### src/rtl/stopwatch_ctrl.sv
// m:ss.t stopwatch controller: run/pause/lap FSM, tick prescaler and BCD digit cascade.
// Define STOPWATCH_SAT_EN to saturate at 9:59.9 and pause instead of wrapping.
module stopwatch_ctrl #(
    parameter int TICK_DIV = 10,
    parameter int TENS_MAX = 5
) (
    input  logic        clk,
    input  logic        rst_n,
    input  logic        btn_ss,
    input  logic        btn_lr,
    output logic [15:0] disp,
    output logic [1:0]  state,
    output logic        running,
    output logic        overflow
);

    localparam int PW = (TICK_DIV > 2) ? $clog2(TICK_DIV) : 1;
    localparam logic [PW-1:0] PRE_LAST = PW'(TICK_DIV - 1);
    localparam logic [3:0] T_MAX = 4'(TENS_MAX);

    typedef enum logic [1:0] {
        IDLE  = 2'd0,
        RUN   = 2'd1,
        LAP   = 2'd2,
        PAUSE = 2'd3
    } state_t;

    state_t cur, nxt;

    logic [PW-1:0] pre;
    logic [3:0]    tn, so, st, mn;
    logic [15:0]   lap;
    logic [15:0]   live;
    logic          ovf;
    logic          run_q, tick, at_max, sat_hit;
    logic          c0, c1, c2;
    logic          clear, cap;

    assign live   = {mn, st, so, tn};
    assign run_q  = (cur == RUN) || (cur == LAP);
    assign tick   = run_q && (pre == PRE_LAST);
    assign at_max = (mn == 4'd9) && (st == T_MAX) && (so == 4'd9) && (tn == 4'd9);
    assign c0     = (tn == 4'd9);
    assign c1     = c0 && (so == 4'd9);
    assign c2     = c1 && (st == T_MAX);

`ifdef STOPWATCH_SAT_EN
    assign sat_hit = tick && at_max;
`else
    assign sat_hit = 1'b0;
`endif

    assign clear = (cur == PAUSE) && (nxt == IDLE);
    assign cap   = (cur == RUN) && (nxt == LAP);

    always_ff @(posedge clk or negedge rst_n) begin
        if (!rst_n) begin
            cur <= IDLE;
        end else begin
            cur <= nxt;
        end
    end

    // btn_ss has priority; a saturating tick forces a pause
    always_comb begin
        nxt = cur;
        case (cur)
            IDLE: begin
                if (btn_ss) nxt = RUN;
            end
            RUN: begin
                if (btn_ss || sat_hit) nxt = PAUSE;
                else if (btn_lr)       nxt = LAP;
            end
            LAP: begin
                if (btn_ss || sat_hit) nxt = PAUSE;
                else if (btn_lr)       nxt = RUN;
            end
            PAUSE: begin
                if (btn_ss)      nxt = RUN;
                else if (btn_lr) nxt = IDLE;
            end
            default: nxt = IDLE;
        endcase
    end

    always_comb begin
        disp     = (cur == LAP) ? lap : live;
        running  = run_q;
        state    = cur;
        overflow = ovf;
    end

    always_ff @(posedge clk or negedge rst_n) begin
        if (!rst_n) begin
            pre <= '0;
            tn  <= 4'd0;
            so  <= 4'd0;
            st  <= 4'd0;
            mn  <= 4'd0;
            lap <= 16'h0000;
            ovf <= 1'b0;
        end else if (clear) begin
            pre <= '0;
            tn  <= 4'd0;
            so  <= 4'd0;
            st  <= 4'd0;
            mn  <= 4'd0;
            lap <= 16'h0000;
            ovf <= 1'b0;
        end else begin
            if (cur == IDLE) begin
                pre <= '0;
            end else if (run_q) begin
                pre <= tick ? '0 : pre + PW'(1);
            end
            if (tick && !sat_hit) begin
                tn <= c0 ? 4'd0 : tn + 4'd1;
                if (c0) so <= (so == 4'd9) ? 4'd0 : so + 4'd1;
                if (c1) st <= (st == T_MAX) ? 4'd0 : st + 4'd1;
                if (c2) mn <= (mn == 4'd9) ? 4'd0 : mn + 4'd1;
            end
            if (tick && at_max) begin
                ovf <= 1'b1;
            end
            // capture uses the pre-edge digits, even if a tick lands here
            if (cap) begin
                lap <= live;
            end
        end
    end

endmodule
### config.mk
export PLATFORM = ihp-sg13g2
export DESIGN_NAME = stopwatch_ctrl
export DESIGN_NICKNAME = d
export VERILOG_FILES = /design/src/rtl/stopwatch_ctrl.sv
export SDC_FILE = /design/constraint.sdc
export NUM_CORES = 1
export LEC_CHECK = 0
export ABC_CLOCK_PERIOD_IN_PS = 1650
export BUFFER_PORTS_ARGS = -buffer_cell sg13g2_buf_1
export CORE_MARGIN = 25
export CORE_UTILIZATION = 54
export CTS_CLUSTER_DIAMETER = 50
export CTS_CLUSTER_SIZE = 6
export DETAILED_ROUTE_END_ITERATION = 6
export GPL_TIMING_DRIVEN = 0
export PLACE_DENSITY = 0.73
export SYNTH_ARGS = -nofsm -noshare
export SYNTH_HDL_FRONTEND = slang
export SYNTH_SLANG_ARGS = --single-unit
### constraint.sdc
create_clock -name clk -period 1.65 [get_ports clk]
set_input_delay 0.4125 -clock clk [delete_from_list [all_inputs] [get_ports clk]]
set_output_delay 0.4125 -clock clk [all_outputs]
set_load 0.02 [all_outputs]
# Yosys cells after proc, flatten, opt, wreduce, memory -nomap -nowiden
# Cells that the tools add are included.
[totals] n_memories=0 ff_bits=39 ramBits=0 elab_cells=76 romBits=0 latchBits=0 out_inout_bits=20
[op_classes] div=0 n_shift=0 bitwise=0 mul=0 n_eq_ne=9 addsub=5 magnitude_cmp=0 mux=32 n_reduce_logical=22
[ops] op="$mux 4" count=19
[ops] op="$mux 16" count=3
[ops] op="$add 4x1->4 const B" count=5
[ops] op="$eq 4x4->1 const B" count=4
[ops] op="$mux 2" count=7
[ops] op="$reduce_bool 2->1" count=6
[ops] op="$logic_and 1x1->1" count=9
[ops] op="$pmux 2 s4" count=1
[ops] op="$eq 2x2->1 const B" count=3
[ops] op="$reduce_and 2->1" count=3
[ops] op="$eq 4x3->1 const B" count=1
[ops] op="$logic_not 2->1" count=2
[ops] op="$reduce_bool 3->1" count=1
[ops] op="$eq 2x1->1 const B" count=1
[ops] op="$mux 1" count=2
[ops] op="$logic_or 1x1->1" count=1

# Depth between registers and ports, before layout
# Gate-level depths: netlist of run 1.
[logic_depth] word_depth=7 depth_mapped=9

# Worst setup path before layout of run 1
# Ideal clock, no wire load.
[synth_path] kind="register -> output" startpoint="reg cur[1] (netlist: state[1])" endpoint="out disp[15]" path_stages_with_launch=5 required_ps=1237 arrival_time_ps=944 setup_slack_ps=294 cell_sequence="dfrbpq_1 buf_8 nor2b_2 buf_1 mux2_1"
[synth_between] elab_chain_cells=2
[synth_rtl] element="start, declared" line_no="28" text="state_t cur, nxt;"
[synth_rtl] element="start signal, assigned" line_no="60" text="cur <= nxt;"
[synth_rtl] element="$eq 2x2->1" line_no="88" text="disp = (cur == LAP) ? lap : live;"
[synth_rtl] element="$mux 16" line_no="88"
[synth_rtl] element="end, declared" line_no="11" text="output logic [15:0] disp,"
# No other way between the ends.

# Worst setup path after layout of run 1
# Ends and elaborated chain as after synthesis.

==> qor.csv, run 1 <==
metric,value,unit
hpwl,5.48,mm
first_iter_violations,142,
syn_inst,237,
dpl_cell_area,4130,µm²
numPortBuffers,23,
slew_headroom,86.5,%
grt_pass1_vias,1894,
fin_worst_skew,0.00596,ns
fin_setup_tns,0,ns
vias_per_cell,6.36,
cp-start-kind,register,
dp_cells,276,
final_net_count,308,
dieArea,18100,µm²
routed_wl,7.80,mm
num_vias,1928,
hold_path_class,register to register,
maxCapViolCount,0,
clkTransAtPathRegs,0.04,ns
tightest_slew,0.338,ns
wl_per_cell,25.7,µm
rows,21,
fmax,632,MHz
arrival,1.17,ns
place.gp.congestion,0.481,
cp.required,1.24,ns
setup_violations,0,
p_leak,152,nW
dieWidth,134,µm
antenna_found_initial,0,
syn_area,3840,µm²
insertion_delay,0.22,ns
syn_nets,241,
ys_seq_elements,39,
cts_tree,done,
synth.distinct_cells,30,
cp-end-kind,output port,
diodes,0,
syn_to_final_growth,19.8,%
track_usage,6.00,%
die_h,134,µm
clockBufferDepth,2,
r2r_cells,16,
fin_area,4610,µm²
grt_overflow,0,
synth_seq_area_share,49.7,%
dr.pass1.iters,4,
whs_path_depth,2,
postCtsHoldBufs,0,
maxSlewViolCount,0,
instances_no_fill,303,
taps,0,
cts_htree_levels,3,
critPathMaxFanout,8,
drc,0,
criticalPathCategory,register to output port,
fillers,323,
cts-root-buf,buf_4,
io_pins,24,
final.min_clock_period,1.58,ns
vdd_drop_max,4.42,mV
yosys_warnings,1,
period_share,95.9,%
clock_sinks,39,
p_per_area,570,nW/µm²
grt_max_degree,9,
drv_fanout,0,
antenna_left,0,
cts_buffers,9,
status,"finished, final reports clean",
holdWs,0.284,ns
hold_viol,0,
grt_pass1_wl,12.0,mm
core,6630,µm²
avgSynthCellArea,16.2,µm²
drive_above_1_share,12.2,%
initial_core_util,58.0,%
## critical path, cell delays in order, from the launching register on
cell	delay, ns
dfrbpq_2	0.22
buf_16	0.08
nor2b_2	0.15
buf_8	0.12
buf_16	0.08
mux2_1	0.20
buf_8	0.10
## path summary, 6_finish.rpt
path                                           end  slack, ns                from
worst min register to register  lap[7]$_DFFE_PN0P_       0.28  lap[7]$_DFFE_PN0P_
worst max-delay path                      disp[15]       0.07  state[1]$_DFF_PN0_
worst min-delay path            lap[7]$_DFFE_PN0P_       0.28  lap[7]$_DFFE_PN0P_
max in group asynchronous       lap[6]$_DFFE_PN0P_       0.79               rst_n
min in group asynchronous        tn[3]$_DFFE_PN0P_       0.55               rst_n
worst max register to register  pre[2]$_DFFE_PN0P_       0.11  state[1]$_DFF_PN0_
## per-stage QoR
stage / utilization [%] / power (mW) / setup slack [ns]
6_report: 69.5 / 2.63 / 0.0681
5_1_grt: 69.5 / 2.75 / -0.00657
4_1_cts: 65.6 / 2.57 / -0.0186
3_5_place_dp: 62.3 / 2.14 / -0.181
3_3_place_gp: 60.5 / 2.10 / 0.0360
2_1_floorplan: - / 1.97 / 0.294
## synth_stat cells
| library cell | n | share of area, % |
|---|---|---|
| dfrbpq_1 | 39 | 50 |
| nand2_1 | 38 | 7.2 |
| o21ai_1 | 31 | 7.3 |
| a21oi_1 | 14 | 3.3 |
| mux2_1 | 14 | 6.6 |
| nor2_1 | 13 | 2.5 |
| buf_1 | 11 | 2.1 |
| nor2b_1 | 9 | 2.1 |
| inv_1 | 8 | 1.1 |
| nand3_1 | 8 | 1.9 |
| nor3_1 | 7 | 1.7 |
| nand2b_1 | 6 | 1.4 |
| nand4_1 | 6 | 1.7 |
| nand3b_1 | 4 | 1.3 |
| or3_1 | 4 | 1.3 |
| a21o_1 | 3 | 0.99 |
| xnor2_1 | 3 | 1.1 |
| a22oi_1 | 2 | 0.56 |
| and3_1 | 2 | 0.66 |
| nor2b_2 | 2 | 0.66 |
| nor4_2 | 2 | 1.1 |
| or2_1 | 2 | 0.47 |
| xor2_1 | 2 | 0.76 |
| and2_1 | 1 | 0.24 |
| and4_1 | 1 | 0.38 |
| buf_4 | 1 | 0.38 |
| buf_8 | 1 | 0.61 |
| inv_2 | 1 | 0.19 |
| nor4_1 | 1 | 0.28 |
| or4_1 | 1 | 0.38 |
## cell usage in the layout, fill, tap and decap left out, drive strengths merged
cell    Yosys  final
a21o        3      3
a21oi      14     14
a22oi       2      2
and2        1      1
and3        2      2
and4        1      1
buf        13     78
dfrbpq     39     39
inv         9     10
mux2       14     14
nand2      38     38
nand2b      6      6
nand3       8      8
nand3b      4      4
nand4       6      6
nor2       13     13
nor2b      11     11
nor3        7      7
nor4        3      3
o21ai      31     31
or2         2      2
or3         4      4
or4         1      1
xnor2       3      3
xor2        2      2
## registers in the layout, summed over array words and instances (netlist names)
name	count
lap	16
mn	4
pre	4
so	4
st	4
tn	4
state	2
overflow	1
## power breakdown
part	switching [mW]	internal [mW]	total, mW
combinational	0.311	0.268	0.579
sequential	0.105	1.53	1.64
clock	0.208	0.202	0.410
## routing by layer
layer	global-route usage [%]	vias up	wire length (µm)
Metal5	0	-	0
Metal4	0.180	0	478
Metal3	9.24	81	3350
Metal2	15.3	867	3970
Metal1	-	980	-
## logic make-up (layout without fill, tap and decap cells)
group           Yosys count  in the layout  share of synthesized area, %
flops                    39             39                          49.7
compound gates           50             50                          12.2
buf+inv                  22             88                          4.39
mux                      14             14                          6.61
simple gates            107            107                          25.2
xor+xnor                  5              5                          1.89
## area by class of cell
class | instances | area [µm²] | share of cell area (%)
flip-flops and latches | 39 | 1910 | 41.5
multi-input cells | 176 | 1780 | 38.7
repair buffers | 57 | 597 | 13.0
clock buffers | 9 | 131 | 2.84
plain buffers | 12 | 127 | 2.76
inverters | 9 | 50.8 | 1.10
clock inverters | 1 | 5.44 | 0.118
## repair_timing
action,in CTS,in global routing
endpoints found under the setup margin,23,24
pin swaps,1,3
setup buffers,2,16
hold endpoints to repair,0,0
gates resized for setup,20,14
No activity file was read; power rests on OpenSTA's default activity.
==> run 2, diff against run 1 <==
- CORE_MARGIN: 25 -> not set
- CORE_UTILIZATION: 54 -> 55
- PLACE_DENSITY: 0.73 -> 0.74
==> qor.csv, run 2 (synthesis gave the netlist of run 1 again) <==
metric,value,unit,change
critPathMaxFanout,8,,unchanged
grt_max_degree,9,,unchanged
antenna_left,0,,unchanged
place.gp.congestion,0.458,,was 0.481
io_pins,24,,unchanged
arrival,1.14,ns,was 1.17 ns
slew_headroom,87.2,%,was 86.5%
layout_common_cells,"38 x nand2_1, 38 x dfrbpq_1, 37 x buf_1, 31 x o21ai_1, 16 x buf_2",,"was 49 x buf_1, 38 x nand2_1, 38 x dfrbpq_1, 31 x o21ai_1"
cp_common_cell,buf_8,,
grt_pass1_vias,1905,,was 1894
drc,0,,unchanged
largest_register,lap,,unchanged
ff2ff_setup_slack,0.13,ns,was 0.11 ns
dieWidth,119,µm,was 134 µm
fin_worst_skew,0.00824,ns,was 0.00596 ns
insertion_delay,0.23,ns,was 0.22 ns
criticalPathCategory,register to output port,,unchanged
vdd_drop_max,3.91,mV,was 4.42 mV
rsz0062_at_grt,true,,
largest_reg_flops,16,,unchanged
hpwl,5.31,mm,was 5.48 mm
rows,21,,unchanged
die_h,119,µm,was 134 µm
antenna_found_initial,0,,unchanged
wl_per_cell,24.1,µm,was 25.7 µm
maxCapViolCount,0,,unchanged
dieArea,14100,µm²,was 18100 µm²
hold_path_class,register to register,,unchanged
fmax,643,MHz,was 632 MHz
postCtsHoldBufs,0,,unchanged
maxSlewViolCount,0,,unchanged
routed_wl,7.09,mm,was 7.80 mm
fin_util,67.3,%,was 69.5%
drv_fanout,0,,unchanged
final_net_count,299,,was 308
cts-root-buf,buf_4,,unchanged
tightest_slew,0.320,ns,was 0.338 ns
path_delay_family,buffers and inverters,,unchanged
hold_viol,0,,unchanged
critical_path_buf_inv_count,4,,unchanged
grt_overflow,0,,unchanged
crit_chain,buf_8 > nor2b_2 > buf_2 > buf_8 > mux2_1 > buf_8,,was buf_16 > nor2b_2 > buf_8 > buf_16 > mux2_1 > buf_8
clkTransAtPathRegs,0.04,ns,about the same
fillers,337,,was 323
first_iter_violations,88,,was 142
clock_sinks,39,,unchanged
initial_core_util,58.3,%,was 58.0%
numPortBuffers,23,,unchanged
core,6590,µm²,was 6630 µm²
status,"finished, final reports clean",,unchanged
diodes,0,,unchanged
cts_tree,done,,unchanged
syn_to_final_growth,15.3,%,was 19.8%
p_per_area,583,nW/µm²,was 570 nW/µm²
track_usage,7.49,%,was 6.00%
vias_per_cell,6.31,,was 6.36
taps,0,,unchanged
final.min_clock_period,1.56,ns,was 1.58 ns
clockBufferDepth,2,,unchanged
cts_htree_levels,3,,unchanged
total_power,2.58,mW,was 2.63 mW
cp.required,1.24,ns,about the same
dr.pass1.iters,5,,was 4
grt_pass1_wl,11.7,mm,was 12.0 mm
slowest_stage,dfrbpq_2,,unchanged
cpPeakStageDelay,0.20,ns,was 0.22 ns
setup_violations,0,,unchanged
period_share,94.3,%,was 95.9%
p_leak,157,nW,was 152 nW
cp-end-kind,output port,,unchanged
cts_buffers,9,,unchanged
num_vias,1856,,was 1928
cp-start-kind,register,,unchanged
drive_above_1_share,12.9,%,was 12.2%
==> run 2: cell types whose count changed in the layout (fill, tap and decap cells not counted), sizes merged <==
cell  change
buf       -9
==> run 2: worst min-delay path, cell delays in order (launching register included) <==
cell and delay [ns]:
dfrbpq_1 0.18, nand2_1 0.03, o21ai_1 0.04
==> run 2: layout make-up <==
type / instances / area (µm²) / area share (%)
buffer: 12 / 112 / 2.54
clock buffer: 9 / 131 / 2.95
clock inverter: 1 / 5.44 / 0.123
inverter: 9 / 50.8 / 1.15
multi-input combinational: 176 / 1770 / 39.8
sequential: 39 / 1910 / 43.1
timing repair buffer: 48 / 457 / 10.3
==> run 2: where the power goes <==
| part | switching, mW | internal (mW) |
|---|---|---|
| Sequential | 0.100 | 1.53 |
| Combinational | 0.297 | 0.241 |
| Clock | 0.214 | 0.202 |
==> run 2: repair_timing <==
action	in CTS	in global routing
pin swaps	1	1
resized for setup	26	5
endpoints found under the hold margin	0	0
setup buffers	3	6
setup endpoints to repair	19	24
==> run 2: stage by stage <==
step / hold slack [ns] / std cells / worst slack [ns] / TNS [ns] / instance area, µm²
floorplan: 0.262 / 237 / 0.294 / 0 / 3840
finish: 0.284 / 294 / 0.0937 / 0 / 4430
global placement: 0.271 / 260 / 0.0362 / 0 / 4010
detailed placement: 0.276 / 276 / -0.0878 / -0.812 / 4130
global route: 0.307 / 294 / 0.00153 / 0 / 4430
CTS: 0.288 / 289 / 0.0000860 / 0 / 4380
==> run 2: per-layer routing <==
metal   wire length, µm  global-route usage, %  vias up
Metal5                6                      0        -
Metal4              259                  0.136        2
Metal3             3270                   11.8       47
Metal2             3560                   18.9      845
Metal1                -                      -      962
==> run 2: final timing paths <==
| path | from | end | depth (start not counted) |
|---|---|---|---|
| min reg2reg | lap[2]$_DFFE_PN0P_ | lap[2]$_DFFE_PN0P_ | 2 |
| max reg2reg | state[1]$_DFF_PN0_ | mn[2]$_DFFE_PN0P_ | 11 |
| min in group asynchronous | rst_n | mn[2]$_DFFE_PN0P_ | 2 |
| min | lap[2]$_DFFE_PN0P_ | lap[2]$_DFFE_PN0P_ | 2 |
| max in group asynchronous | rst_n | lap[6]$_DFFE_PN0P_ | 3 |
| max | state[1]$_DFF_PN0_ | disp[11] | 6 |
==> run 3, diff against run 2 <==
- ABC_AREA: not set -> 1
- CAP_MARGIN: not set -> 40
- PLACE_DENSITY: 0.74 -> 0.75
==> qor.csv, run 3 <==
metric,value,unit,change
status,"finished, final reports clean",,unchanged
setup_ws,0.118,ns,was 0.0937 ns
vias_per_cell,5.80,,was 6.31
synth_common_cells,"46 x nand2_1, 44 x inv_1, 41 x o21ai_1, 39 x dfrbpq_1, 29 x nand3_1",,"was 39 x dfrbpq_1, 38 x nand2_1, 31 x o21ai_1, 14 x a21oi_1, 14 x mux2_1"
whs_path_depth,2,,unchanged
syn_area,3720,µm²,was 3840 µm²
p_comb_share,15.8,%,was 20.8%
p_per_area,542,nW/µm²,was 583 nW/µm²
fin_area,4200,µm²,was 4430 µm²
track_usage,7.55,%,was 7.49%
synth.area.top_cells,"dfrbpq_1 51%, o21ai_1 10%, nand2_1 9.0%",,"was dfrbpq_1 50%, o21ai_1 7.3%, nand2_1 7.2%"
diodes,0,,unchanged
instances_no_fill,314,,was 294
whs_endpoint,overflow$_DFFE_PN0P_,,was lap[2]$_DFFE_PN0P_
place_ws,0.0267,ns,was -0.0878 ns
maxSlewViolCount,0,,unchanged
yosys.area.top_type,dfrbpq_1,,unchanged
hold_path_class,register to register,,unchanged
ff2ff_setup_slack,0.23,ns,was 0.13 ns
dpl_cell_area,4000,µm²,was 4130 µm²
holdWs,0.291,ns,was 0.284 ns
synth-simple-area-share,23.7,%,was 25.2%
dieWidth,117,µm,was 119 µm
wl_per_cell,21.9,µm,was 24.1 µm
fillers,363,,was 337
num_vias,1820,,was 1856
synthMuxAreaShare,0,%,was 6.61%
clkTransAtPathRegs,0.04,ns,about the same
grt_pass1_vias,1859,,was 1905
io_pins,24,,unchanged
syn_inst,264,,was 237
synth_seq_area_share,51.3,%,was 49.7%
power_switching,0.504,mW,was 0.611 mW
taps,0,,unchanged
numPortBuffers,23,,unchanged
synth_compound_area_share,13.5,%,was 12.2%
ys_seq_elements,39,,unchanged
critPathMaxFanout,8,,unchanged
p_leak,156,nW,was 157 nW
slew_headroom,90.5,%,was 87.2%
cts-root-buf,buf_4,,unchanged
drive_above_1_share,9.55,%,was 12.9%
avgSynthCellArea,14.1,µm²,was 16.2 µm²
yosys_warnings,1,,unchanged
criticalPathCategory,register to output port,,unchanged
total_power,2.28,mW,was 2.58 mW
cts_tree,done,,unchanged
cp-start-kind,register,,unchanged
period_share,92.8,%,was 94.3%
routed_wl,6.86,mm,was 7.09 mm
postCtsHoldBufs,0,,unchanged
r2r_cells,8,,was 11
first_iter_violations,154,,was 88
synthFlopType,dfrbpq_1,,unchanged
swShare,22.1,%,was 23.6%
r2r_start,state[0]$_DFF_PN0_,,was state[1]$_DFF_PN0_
synthXorXnorAreaFrac,3.12,%,was 1.89%
synthMostInstantiatedCell,nand2_1,,was dfrbpq_1
antenna_found_initial,0,,unchanged
place.gp.congestion,0.485,,was 0.458
grt_overflow,0,,unchanged
clockBufferDepth,2,,unchanged
core,6480,µm²,was 6590 µm²
hold_viol,0,,unchanged
syn_nets,268,,was 241
largest_reg_flops,16,,unchanged
fmax,653,MHz,was 643 MHz
dp_cells,302,,was 276
yosysTopAreaCellShare,51.3,%,was 49.7%
dieArea,13800,µm²,was 14100 µm²
hpwl,5.22,mm,was 5.31 mm
largest_register,lap,,unchanged
initial_core_util,57.5,%,was 58.3%
hold_start,overflow$_DFFE_PN0P_,,was lap[2]$_DFFE_PN0P_
grt_max_degree,9,,unchanged
fin_setup_tns,0,ns,unchanged
rows,21,,unchanged
antenna_left,0,,unchanged
route.metal4.wl,170,µm,was 259 µm
syn_to_final_growth,12.8,%,was 15.3%
final.min_clock_period,1.53,ns,was 1.56 ns
drv_fanout,0,,unchanged
layout_commonest_cell,nand2_1,,
drt-metal2-wl,3.56,mm,about the same
final_net_count,319,,was 299
cp-end-kind,output port,,unchanged
dr.pass1.iters,4,,was 5
cp.required,1.24,ns,about the same
arrival,1.12,ns,was 1.14 ns
rsz0062_at_grt,true,,unchanged
tightest_slew,0.239,ns,was 0.320 ns
synth.distinct_cells,19,,was 30
layout_common_cells,"46 x nand2_1, 45 x inv_1, 41 x o21ai_1, 38 x dfrbpq_1, 36 x buf_1",,"was 38 x nand2_1, 38 x dfrbpq_1, 37 x buf_1, 31 x o21ai_1, 16 x buf_2"
metal3WireLength,3.13,mm,was 3.27 mm
cts_htree_levels,3,,unchanged
r2r-end,overflow$_DFFE_PN0P_,,was mn[2]$_DFFE_PN0P_
maxCapViolCount,0,,unchanged
vdd_drop_max,6.54,mV,was 3.91 mV
synth_comb_area_leader,simple AND/OR/NAND/NOR gates,,unchanged
fin_util,64.9,%,was 67.3%
fin_worst_skew,0.00161,ns,was 0.00824 ns
p_seq_share,66.3,%,was 63.1%
cts_buffers,9,,unchanged
p_clk_share,17.8,%,was 16.1%
die_h,117,µm,was 119 µm
insertion_delay,0.23,ns,about the same
grt_pass1_wl,11.5,mm,was 11.7 mm
setup_violations,0,,unchanged
internal_power,1.78,mW,was 1.97 mW
drc,0,,unchanged
clock_sinks,39,,unchanged
==> run 3: worst max path at each step <==
stage	from	to	slack (ns)	cells past startpoint
floorplan	state[0]$_DFF_PN0_	overflow$_DFFE_PN0P_	0.29	8
global placement	rst_n	lap[9]$_DFFE_PN0P_	0.06	1
detailed placement	state[1]$_DFF_PN0_	disp[14]	0.03	7
CTS	state[1]$_DFF_PN0_	disp[14]	0.008	7
global route	state[1]$_DFF_PN0_	disp[14]	-0.007	7
finish	state[1]$_DFF_PN0_	disp[14]	0.12	7
==> run 3: final cells by class <==
type                       instances  area (µm²)  share of cell area (%)
clock buffer                       9         131                    3.11
timing repair buffer              40         327                    7.77
buffer                             9        74.4                    1.77
multi-input combinational        171        1510                    35.8
inverter                          45         247                    5.87
sequential                        39        1910                    45.5
clock inverter                     1        5.44                   0.130
==> run 3: power by group through the flow <==
stage,Clock (mW),Combinational [mW],Sequential [mW]
after floorplan,0,0.228,1.51
after global placement,0,0.320,1.52
after detailed placement,0,0.344,1.53
after CTS,0.415,0.351,1.51
after global routing,0.458,0.409,1.52
final,0.407,0.361,1.51
==> run 3: what timing repair did <==
action | CTS | global route
setup buffers | 0 | 2
endpoints found under the setup margin | 13 | 13
resized for setup | 8 | 11
pin swaps | 0 | 1
==> run 3: cells by family (layout without fill, tap and decap cells) <==
logic type | count (synthesis) | count (layout)
DFF | 39 | 39
and+or+nand+nor | 108 | 108
xor gates and xnor gates | 8 | 8
AOI/OAI and AO/OA | 55 | 55
buffers and inverters | 54 | 104
==> run 3: metal layers <==
metal	track usage [%]	up-vias	part of all wire, %
Metal5	0	-	0
Metal4	0	0	2.5
Metal3	11.8	31	46
Metal2	19.3	809	52
Metal1	-	980	-
==> run 3: critical path: stages (launching register included) <==
cell      delay, ns
dfrbpq_2       0.22
inv_1          0.07
nor2_2         0.10
buf_4          0.14
buf_4          0.13
nand2_1        0.06
o21ai_1        0.05
buf_2          0.12
